File: src/rtl/ps2_scancode_rx_pkg.sv
// rtl/ps2_scancode_rx_pkg.sv - shared prefixes, frame length, FSM states and parity helper for the PS/2 receiver
package ps2_scancode_rx_pkg;

  localparam logic [7:0] PS2_BREAK_PREFIX = 8'hF0;
  localparam logic [7:0] PS2_EXT_PREFIX   = 8'hE0;
  localparam int         PS2_FRAME_LEN    = 11;

  typedef enum logic [1:0] {
    IDLE   = 2'd0,
    DATA   = 2'd1,
    PARITY = 2'd2,
    STOP   = 2'd3
  } ps2State_t;

  // Odd parity: data bits plus parity bit must hold an odd number of ones.
  function automatic logic oddParityOk(input logic [7:0] dataByte, input logic parityBit);
    return ^{dataByte, parityBit};
  endfunction

endpackage

File: src/rtl/ps2_sync_edge.sv
// rtl/ps2_sync_edge.sv - pin synchronisers and PS2_CLK falling-edge detector
// Optional PS2_CLK glitch filter enabled by PS2_GLITCH_FILTER_EN.
module ps2_sync_edge
`ifdef PS2_GLITCH_FILTER_EN
#(
  parameter int FILTER_LEN = 8
)
`endif
(
  input  logic Clock,
  input  logic Reset,
  input  logic iPS2Clk,
  input  logic iPS2Data,
  output logic wFall,
  output logic wDataSync
);

  logic [1:0] clkSync;
  logic [1:0] dataSync;
  logic       clkLevel;
  logic       clkPrev;

  // Synchronisers reset to 1 so an idle bus never produces a spurious edge.
  always_ff @(posedge Clock) begin
    if (Reset) begin
      clkSync  <= 2'b11;
      dataSync <= 2'b11;
    end else begin
      clkSync  <= {clkSync[0], iPS2Clk};
      dataSync <= {dataSync[0], iPS2Data};
    end
  end

  assign wDataSync = dataSync[1];

`ifdef PS2_GLITCH_FILTER_EN
  localparam int FW = $clog2(FILTER_LEN + 1);

  logic [FW-1:0] stableCnt;
  logic          clkFilt;

  // Level follows the synchronised clock only after FILTER_LEN differing samples in a row.
  always_ff @(posedge Clock) begin
    if (Reset) begin
      clkFilt   <= 1'b1;
      stableCnt <= '0;
    end else if (clkSync[1] == clkFilt) begin
      stableCnt <= '0;
    end else if (stableCnt == FW'(FILTER_LEN - 1)) begin
      clkFilt   <= clkSync[1];
      stableCnt <= '0;
    end else begin
      stableCnt <= stableCnt + 1'b1;
    end
  end

  assign clkLevel = clkFilt;
`else
  assign clkLevel = clkSync[1];
`endif

  always_ff @(posedge Clock) begin
    if (Reset) clkPrev <= 1'b1;
    else       clkPrev <= clkLevel;
  end

  assign wFall = clkPrev & ~clkLevel;

endmodule

File: src/rtl/ps2_scancode_rx.sv
// rtl/ps2_scancode_rx.sv - single-clock PS/2 keyboard scancode receiver with prefix decoding
// Optional PS2_CLK glitch filter enabled by PS2_GLITCH_FILTER_EN.
module ps2_scancode_rx
  import ps2_scancode_rx_pkg::*;
#(
  parameter int TIMEOUT_CYCLES = 50000
`ifdef PS2_GLITCH_FILTER_EN
  ,
  parameter int FILTER_LEN = 8
`endif
)
(
  input  logic       Clock,
  input  logic       Reset,
  input  logic       iPS2Clk,
  input  logic       iPS2Data,
  output logic [7:0] oScanCode,
  output logic       oKeyRelease,
  output logic       oExtended,
  output logic       oValid,
  output logic       oFrameError
);

  localparam int TW        = $clog2(TIMEOUT_CYCLES + 1);
  localparam int DATA_BITS = PS2_FRAME_LEN - 3;

  ps2State_t     state;
  ps2State_t     stateNext;
  logic [2:0]    bitCnt;
  logic [7:0]    shiftReg;
  logic          parityBit;
  logic [TW-1:0] timeoutCnt;
  logic          relPrefix;
  logic          extPrefix;
  logic          wFall;
  logic          wDataSync;
  logic          timeoutHit;

`ifdef PS2_GLITCH_FILTER_EN
  ps2_sync_edge #(.FILTER_LEN(FILTER_LEN)) uSyncEdge (
`else
  ps2_sync_edge uSyncEdge (
`endif
    .Clock     (Clock),
    .Reset     (Reset),
    .iPS2Clk   (iPS2Clk),
    .iPS2Data  (iPS2Data),
    .wFall     (wFall),
    .wDataSync (wDataSync)
  );

  // An edge in the same cycle as the limit wins: the line is still alive.
  always_comb begin
    stateNext  = state;
    timeoutHit = 1'b0;
    if (state != IDLE && !wFall && timeoutCnt == TW'(TIMEOUT_CYCLES - 1)) begin
      timeoutHit = 1'b1;
      stateNext  = IDLE;
    end else if (wFall) begin
      case (state)
        IDLE:    if (!wDataSync) stateNext = DATA;
        DATA:    if (bitCnt == 3'(DATA_BITS - 1)) stateNext = PARITY;
        PARITY:  stateNext = STOP;
        STOP:    stateNext = IDLE;
        default: stateNext = IDLE;
      endcase
    end
  end

  always_ff @(posedge Clock) begin
    if (Reset) state <= IDLE;
    else       state <= stateNext;
  end

  always_ff @(posedge Clock) begin
    if (Reset) begin
      bitCnt      <= '0;
      shiftReg    <= '0;
      parityBit   <= 1'b0;
      timeoutCnt  <= '0;
      relPrefix   <= 1'b0;
      extPrefix   <= 1'b0;
      oScanCode   <= '0;
      oKeyRelease <= 1'b0;
      oExtended   <= 1'b0;
      oValid      <= 1'b0;
      oFrameError <= 1'b0;
    end else begin
      oValid      <= 1'b0;
      oFrameError <= 1'b0;

      if (stateNext == IDLE || wFall) timeoutCnt <= '0;
      else                            timeoutCnt <= timeoutCnt + 1'b1;

      // Timeout abandons the frame but keeps any prefix already collected.
      if (timeoutHit) begin
        oFrameError <= 1'b1;
      end else if (wFall) begin
        case (state)
          IDLE: bitCnt <= '0;
          DATA: begin
            shiftReg <= {wDataSync, shiftReg[7:1]};
            bitCnt   <= bitCnt + 1'b1;
          end
          PARITY: parityBit <= wDataSync;
          STOP: begin
            if (!oddParityOk(shiftReg, parityBit) || !wDataSync) begin
              oFrameError <= 1'b1;
              relPrefix   <= 1'b0;
              extPrefix   <= 1'b0;
            end else if (shiftReg == PS2_BREAK_PREFIX) begin
              relPrefix <= 1'b1;
            end else if (shiftReg == PS2_EXT_PREFIX) begin
              extPrefix <= 1'b1;
            end else begin
              oScanCode   <= shiftReg;
              oKeyRelease <= relPrefix;
              oExtended   <= extPrefix;
              oValid      <= 1'b1;
              relPrefix   <= 1'b0;
              extPrefix   <= 1'b0;
            end
          end
          default: ;
        endcase
      end
    end
  end

endmodule

File: config.mk
export PLATFORM = asap7
export DESIGN_NAME = ps2_scancode_rx
export DESIGN_NICKNAME = d
export VERILOG_FILES = /design/src/rtl/ps2_scancode_rx_pkg.sv /design/src/rtl/ps2_sync_edge.sv /design/src/rtl/ps2_scancode_rx.sv
export SDC_FILE = /design/constraint.sdc
export NUM_CORES = 1
export LEC_CHECK = 0
export BUFFER_PORTS_ARGS = -buffer_cell BUFx2_ASAP7_75t_R
export CORE_MARGIN = 1.2
export CORE_UTILIZATION = 34
export CORNER = TC
export CTS_CLUSTER_SIZE = 16
export DETAILED_ROUTE_END_ITERATION = 6
export PLACE_DENSITY = 0.59
export RECOVER_POWER = 50
export SETUP_SLACK_MARGIN = 10.0
export SYNTH_ARGS = -nofsm -noshare
export SYNTH_HDL_FRONTEND = slang
export SYNTH_SLANG_ARGS = --single-unit
File: constraint.sdc
# times in ps, capacitances in fF
create_clock -name Clock -period 355 [get_ports Clock]
set_clock_uncertainty 20 [all_clocks]
set_input_delay 17.75 -clock Clock [delete_from_list [all_inputs] [get_ports Clock]]
set_output_delay 17.75 -clock Clock [all_outputs]
set_load 0.5 [all_outputs]
==> results of run 1 <==
[report_power, final]
| part | total, mW | internal (mW) | switching [mW] |
|---|---|---|---|
| clock network | 0.106 | 0.0465 | 0.0600 |
| registers | 0.163 | 0.162 | 0.000787 |
| logic | 0.00851 | 0.00364 | 0.00486 |
[routing by layer]
| metal | global-route usage | share of wire |
|---|---|---|
| M5 | 0.01255 | 0.024 |
| M3 | 0.07489 | 0.45 |
| M7 | 0 | 0 |
| M4 | 0.01217 | 0.041 |
| M6 | 0 | 0 |
| M2 | 0.09440 | 0.49 |
[worst reg2reg max path, delay by kind of cell (launching register included)]
family,cells,stage delay [ps]
xor gates and xnor gates,1,36
DFF,1,73
and+or+nand+nor,5,195
[path summary, 6_finish.rpt]
check,from,endpoint,slack [ps],depth (start not counted)
hold reg to reg,uSyncEdge.clkSync[0],uSyncEdge.clkSync[1],25,1
setup / recovery,timeoutCnt[3],timeoutCnt[14],26,6
setup reg to reg,timeoutCnt[3],timeoutCnt[14],26,6
hold / removal,iPS2Data,uSyncEdge.dataSync[0],2,5
[cells by family (layout without fill, tap and decap cells)]
logic type,count (synthesis),count (layout),synth area share
buffers and inverters,35,65,0.05706
xor gates and xnor gates,13,13,0.06581
and+or+nand+nor,90,90,0.2614
DFF,49,49,0.4510
AOI/OAI and AO/OA,40,40,0.1647
[per-stage QoR]
step / area, um^2 / setup slack, ps / power, mW
after floorplan: 31.68 / 10.25 / 0.1767
after global placement: 34.76 / 27.20 / 0.1776
after detailed placement: 34.76 / 27.61 / 0.1776
after CTS: 36.64 / 17.86 / 0.2788
after global routing: 36.76 / 15.31 / 0.2846
final: 36.76 / 25.54 / 0.2782
[layout make-up]
cell class	instances	area [um^2]
clock buffers	6	0.8019
multi-input cells	143	15.72
inverters	26	1.137
repair buffers	31	2.347
fillers	441	53.57
well taps	70	2.041
clock inverters	2	0.4228
flip-flops and latches	49	14.29
[cell usage after synthesis, types with 2 or more instances]
cell type  instances  area [um^2]
AND2x2            11       0.9623
AND3x1            13        1.137
AND4x1            12        1.225
AO21x1             4       0.3499
AOI211x1          13        2.274
AOI21x1            2       0.2333
BUFx2              8       0.5832
DFFHQNx1          49        14.29
INVx1             26        1.137
NAND2x1           25        2.187
NOR2x1             6       0.5249
OA211x2           11        1.283
OA21x2             6       0.6124
OAI21x1            4       0.4666
OR2x2              6       0.5249
OR3x1              9       0.7873
OR4x1              2       0.2041
OR5x1              3       0.3499
XNOR2x2            8        1.283
XOR2x2             5       0.8019
[sequential cells by signal (all words and copies together) (netlist names), 2 cells and up]
signal / flops
state: 2
timeoutCnt: 16
shiftReg: 8
bitCnt: 3
oScanCode: 8
uSyncEdge.dataSync: 2
uSyncEdge.clkSync: 2
[repair_timing]
item                       CTS  global route
hold endpoints to repair    16             0
setup endpoints to repair    0             2
hold buffers                 9             0
resized for setup            0             1
==> results by stage, run 1 <==
Run status:
- The run finished with clean final reports.

GRT:
- The overall routing resource usage is 0.03980.
- The number of global-route vias before repair came to approximately 1800.
- The total congestion overflow after global routing is 0.
- The maximum number of pins on one net before global-route repair is 18.
- The first global-routing pass estimated 774 um of wire.

Synth:
- The distinct cell type count after synthesis is 24.
- For this run, the leading register cell type out of synthesis is DFFHQNx1.
- A synthesized cell averages roughly 0.14 um^2.
- The post-synthesis instance total is 227.
- The share of the Yosys chip area taken by registers is 0.4510.
- After synthesis, the share of flip-flops with an asynchronous set or reset is 0.
- The number of nets in the synthesized netlist is 231.
- For this run, the number of Yosys warnings is 1.
- The summed instance area of the synthesized netlist is between 30 and 40 um^2.
- The synthesized design contains 49 register bits.

Final layout:
- The number of nets at the end of the flow is 260.
- The share of the core filled with cells in the final layout is 0.4069.
- The layout cell share with drive strength beyond 1 is 0.3424.
- The most frequent standard cell in the layout excluding fill and tap cells is DFFHQNx1.
- The post-route non-filler standard cell count is 327.
- The area growth from synthesis to layout is 16.02%.
- The top cell types in the final layout, fill and taps aside, are DFFHQNx1, BUFx2, INVx1.
- The number of antenna repair diodes is 0.

Critical path:
- STA puts the critical path data required time at 387 ps.
- STA classifies the critical path startpoint as a register.
- The data arrival time of the critical path is 361 ps.
- The number of buffers and inverters on the critical path is 0.
- The start-to-end type of the worst setup path is register to register.
- Walking the worst path, the cells encountered are OR5x1, OR5x1, OR3x1, OR2x2, XOR2x2, AND2x2.
- The top fanout value on the critical path is 4.
- On the critical path, the stage with the largest delay is an instance of DFFHQNx1.
- STA classifies the critical path endpoint as a register.
- The largest incremental delay on the critical path is approximately 73 ps.
- The cell family contributing the most delay on the critical path is simple AND/OR/NAND/NOR gates.
- The cell repeated most along the worst path is OR5x1.

Placed design:
- The cell total after placement is 310.
- The routability congestion estimate is 0.5365.
- In this run the tool buffered the top-level ports with 15 buffer cells.
- Detailed placement ended at an HPWL of 332 um.

STA:
- Hold is met by around 2.3 ps.
- The fmax is ~3000 MHz.
- Setup repair after global routing left no endpoint under its margin.
- The final period utilization is 0.9281.
- The transition at the pin with the smallest max-transition slack is roughly 97 ps.
- The number of max-slew violations in the final report is 0.
- The total negative slack for setup checks is 0 ps.
- The hold violation count in the final report is 0.
- Setup violations remaining at the end of the flow were counted as 0.
- The worst path in the final design needs a cycle of around 330 ps, including I/O delays and setup.
- The tightest slew margin relative to the limit is 0.6958.

CTS:
- Post-CTS timing repair inserted 0 buffers for setup.
- The clock sink count is 49.
- Clock-pin slew was measured on the worst setup and hold paths at slightly above 50 ps.
- The worst-case clock buffer depth is 2.
- The CTS tree is done.
- The clock tree synthesis step divided the H-tree into 2 levels.
- The clock root buffer is BUFx2.
- Counting the buffers created by CTS gives 5.
- Clock latency on the worst-skew pair, taken at its later pin, is between 60 and 70 ps.

Route:
- The number of remaining DRC errors is 0.
- The final wirelength is around 460 um.
- The detailed-router iteration count before antenna repair is 2.
- After detailed routing, the number of vias per cell comes to approximately 5.7.
- The number of design-rule violations left by the first detailed-router iteration is 40.
- The routed length on M3 is about 210 um.
- Summing over every cut layer, the via total after detailed routing is 1877.
- The remaining antenna violation count is 0.
- After detailed routing, the average wire length per cell comes to between 1 and 1.5 um.
- The routed wire length on M4 is approximately 19 um.
- The post-route M2 wirelength is around 230 um.

Floorplan:
- The floorplan die area is roughly 150 um^2.
- Measured along the y axis, the die boundary spans 12.05 um.
- The horizontal die dimension is approximately 12 um.
- The core box area is 90.32 um^2.
- The initialized floorplan defines 35 standard-cell rows.
- The initial utilization of the core area, before any placement, comes to 0.3508.
- During I/O placement, the number of pins put on the boundary was 16.

Power and ir drop:
- For this design the ratio of total power to cell area is ~7600 nW/um^2.
- The leakage power summed over all cells is 33.28 nW.
- VDD sags by at most roughly 2.5 mV.

Worst hold path:
- The kind of path behind the tightest hold check is primary input to register.

Flow run:
- The tool flagged a number of max-cap violations equal to 0.
Note: power is estimated with default switching activity, not from simulation.
==> run 2, diff against run 1 <==
clock period = 270 ps   (was 355 ps; I/O delays follow)
==> results by stage, run 2 (synthesis gave the netlist of run 1 again) <==
Route:
- The number of design-rule violations left by the first detailed-router iteration is 28 (-30%).
- The wire length per cell is 1.365 um (-3.6%).
- The number of remaining DRC errors is 0 (unchanged).
- The routed wire length on M4 is 21 um (+11%).
- The final wirelength is 516 um (+11%).
- The overall via count from detail_route is 2117 (+13%).
- The highest metal layer used by the detailed router is M5.
- The detailed-router iteration count before antenna repair is 2 (unchanged).
- The mean number of vias per cell came to 5.601 (-2.4%).
- The post-route M2 wirelength is 226 um (+0.44%).
- The remaining antenna violation count is 0 (unchanged).
- The routed length on M3 was 255 um (+23%).

STA:
- The tightest slew margin relative to the limit is 0.7191 (+0.02328).
- The number of max-slew violations in the final report came to 0 (unchanged).
- The shortest clock period the worst path allows after layout is 308.6 ps (-20.81 ps).
- The fmax came to 3240 MHz (+6.7%).
- The hold slack is 14.73 ps (+12.41 ps).
- The count of final setup violators is 30 (+30).
- The minimum setup slack in the final design came to -38.65 ps (-64.19 ps).
- The hold violation count in the final report is 0 (unchanged).
- The transition at the pin with the smallest max-transition slack was 89.88 ps (-7.449 ps).
- The final period utilization is 1.143 (+0.2151).
- Setup repair after global routing could not meet its margin everywhere.

Critical path:
- The data arrival time of the critical path is 337 ps (-24 ps).
- The top fanout value on the critical path is 4 (unchanged).
- The startpoint identified for the worst register-to-register timing path is timeoutCnt[1].
- The element type at the critical path end is a register.
- The worst-case register-to-register setup slack came to -39 ps (-64 ps).
- The critical path in this run is classified as register to register.
- The number of cells on the worst reg-to-reg path is 6 (unchanged).
- The required time of the worst setup path is 299 ps (-88 ps).
- STA classifies the critical path startpoint as a register.
- The capturing point of the worst reg2reg path is timeoutCnt[14].
- The beginning of the critical path is timeoutCnt[1].
- The capturing element of the worst setup path is timeoutCnt[14].

Floorplan:
- The effective utilization at floorplan came to 0.3508 (unchanged).
- The horizontal die dimension is 12.05 um (unchanged).
- The cell row count came to 35 (unchanged).
- The floorplan die area is 145.3 um^2 (unchanged).
- The die outline height was 12.05 um (unchanged).
- The number of top-level pins is 16 (unchanged).
- The core box area came to 90.32 um^2 (unchanged).

CTS:
- In this run the clock root is driven by a BUFx2.
- TritonCTS built the clock tree.
- The TritonCTS buffer count was 5 (unchanged).
- The later-pin clock latency in the skew report came to 58 ps (-3 ps).
- The clock sink count is 49 (unchanged).
- The clock transition at the registers of the reported paths is 46 ps (-5 ps).
- The worst-case clock buffer depth is 2 (unchanged).
- The number of H-tree branching levels came to 2 (unchanged).

Final layout:
- The share of the core filled with cells in the final layout is 0.4546 (+0.04762).
- The multi-input logic area came to 15.83 um^2 (+0.74%).
- The number of nets at the end of the flow is 311 (+20%).
- Ranked by flip-flop count, first place goes to timeoutCnt.
- The sequential standard cell area was 14.29 um^2 (unchanged).
- In the layout the commonest cells are DFFHQNx1, BUFx3, BUFx2.
- The largest registers in the layout are timeoutCnt x16, oScanCode x8, shiftReg x8.
- The number of flip-flops in the largest register is 16 (unchanged).
- The number of antenna repair diodes is 0 (unchanged).
- The layout cell share with drive strength beyond 1 was 0.4578 (+0.1154).
- From synthesis to final layout, the design area changed by 29.59%.
- The number of fill cells in the layout is 467 (+5.9%).
- The final cell area excluding filler cells is 41.06 um^2 (+12%).

GRT:
- The number of global-route vias before repair came to 2104 (+15%).
- The total congestion overflow after global routing is 0 (unchanged).
- The overall routing resource usage is 0.04499 (+0.005185).
- The maximum number of pins on one net before global-route repair is 17 (-1).
- The first-pass GRT wire length is 890 um (+15%).

Worst hold path:
- The kind of path behind the tightest hold check is primary input to register.

Power and ir drop:
- The worst-case vdd ir drop came to 1.927 mV (-23%).
- The power per standard cell area is 7975 nW/um^2 (+5.4%).
- The leakage power summed over all cells came to 44.20 nW (+33%).

Placed design:
- The routability congestion estimate is 0.5323 (-0.78%).
- The count of input and output buffers was 15 (unchanged).
- The post-DP HPWL was 370 um (+11%).
- The total placed instance area came to 38.26 um^2 (+10%).

Run status:
- The checks that failed: setup timing.
- The flow ran to the end, but the final reports show violations.

Flow run:
- The max-cap check violation count is 0 (unchanged).
## run 2: repair_timing
item | in CTS | in global routing
hold buffers | 11 | 0
resized for setup | 4 | 2
setup buffers | 10 | 4
gates cloned | 1 | 0
pin swaps | 26 | 15
hold endpoints to repair | 24 | 0
setup endpoints to repair | 37 | 33
## run 2: worst max-delay path, cell delays in order (launching register included)
cell	delay, ps
DFFHQNx1	60
OR5x1	54
OR5x1	52
OR3x1	32
OR2x2	30
XOR2x2	35
AND2x2	19
## run 2: how the worst min path moves through the flow
stage	to	depth (start not counted)	startpoint
floorplan	uSyncEdge.clkSync[0]	1	iPS2Clk
global placement	uSyncEdge.clkSync[0]	2	iPS2Clk
detailed placement	uSyncEdge.dataSync[0]	2	iPS2Data
CTS	bitCnt[2]	5	Reset
global route	uSyncEdge.dataSync[0]	6	iPS2Data
finish	uSyncEdge.clkSync[1]	5	Reset
## run 2: layer usage
metal / vias up / track usage
M7: - / 0
M3: 47 / 0.09140
M4: 12 / 0.009735
M1: 933 / -
M2: 1125 / 0.1029
M6: 0 / 0
M5: 0 / 0.01338
## run 2: area by class of cell
cell class              instances  area share
clock buffers                   7     0.01349
clock inverters                 1    0.001776
inverters                      26     0.02770
multi-input cells             143      0.3857
flip-flops and latches         49      0.3480
well taps                      70     0.04972
repair buffers                 82      0.1737
## run 2: where the power goes
group	switching [mW]	total, mW	internal (mW)
Clock	0.0684	0.0992	0.0309
Combinational	0.00689	0.0137	0.00679
Sequential	0.00100	0.214	0.213
Total	0.0762	0.327	0.251
## run 2: through the flow
step / power (mW) / setup slack [ps] / TNS [ps] / instances
4_1_cts: 0.3292 / -38.09 / -567.3 / 374
6_report: 0.3274 / -38.65 / -558.9 / 378
3_5_place_dp: 0.2350 / -52.44 / -597.6 / 346
3_3_place_gp: 0.2350 / -48.55 / -551.4 / 346
5_1_grt: 0.3356 / -45.32 / -779.2 / 378
2_1_floorplan: 0.2325 / -74.05 / -743.5 / 227
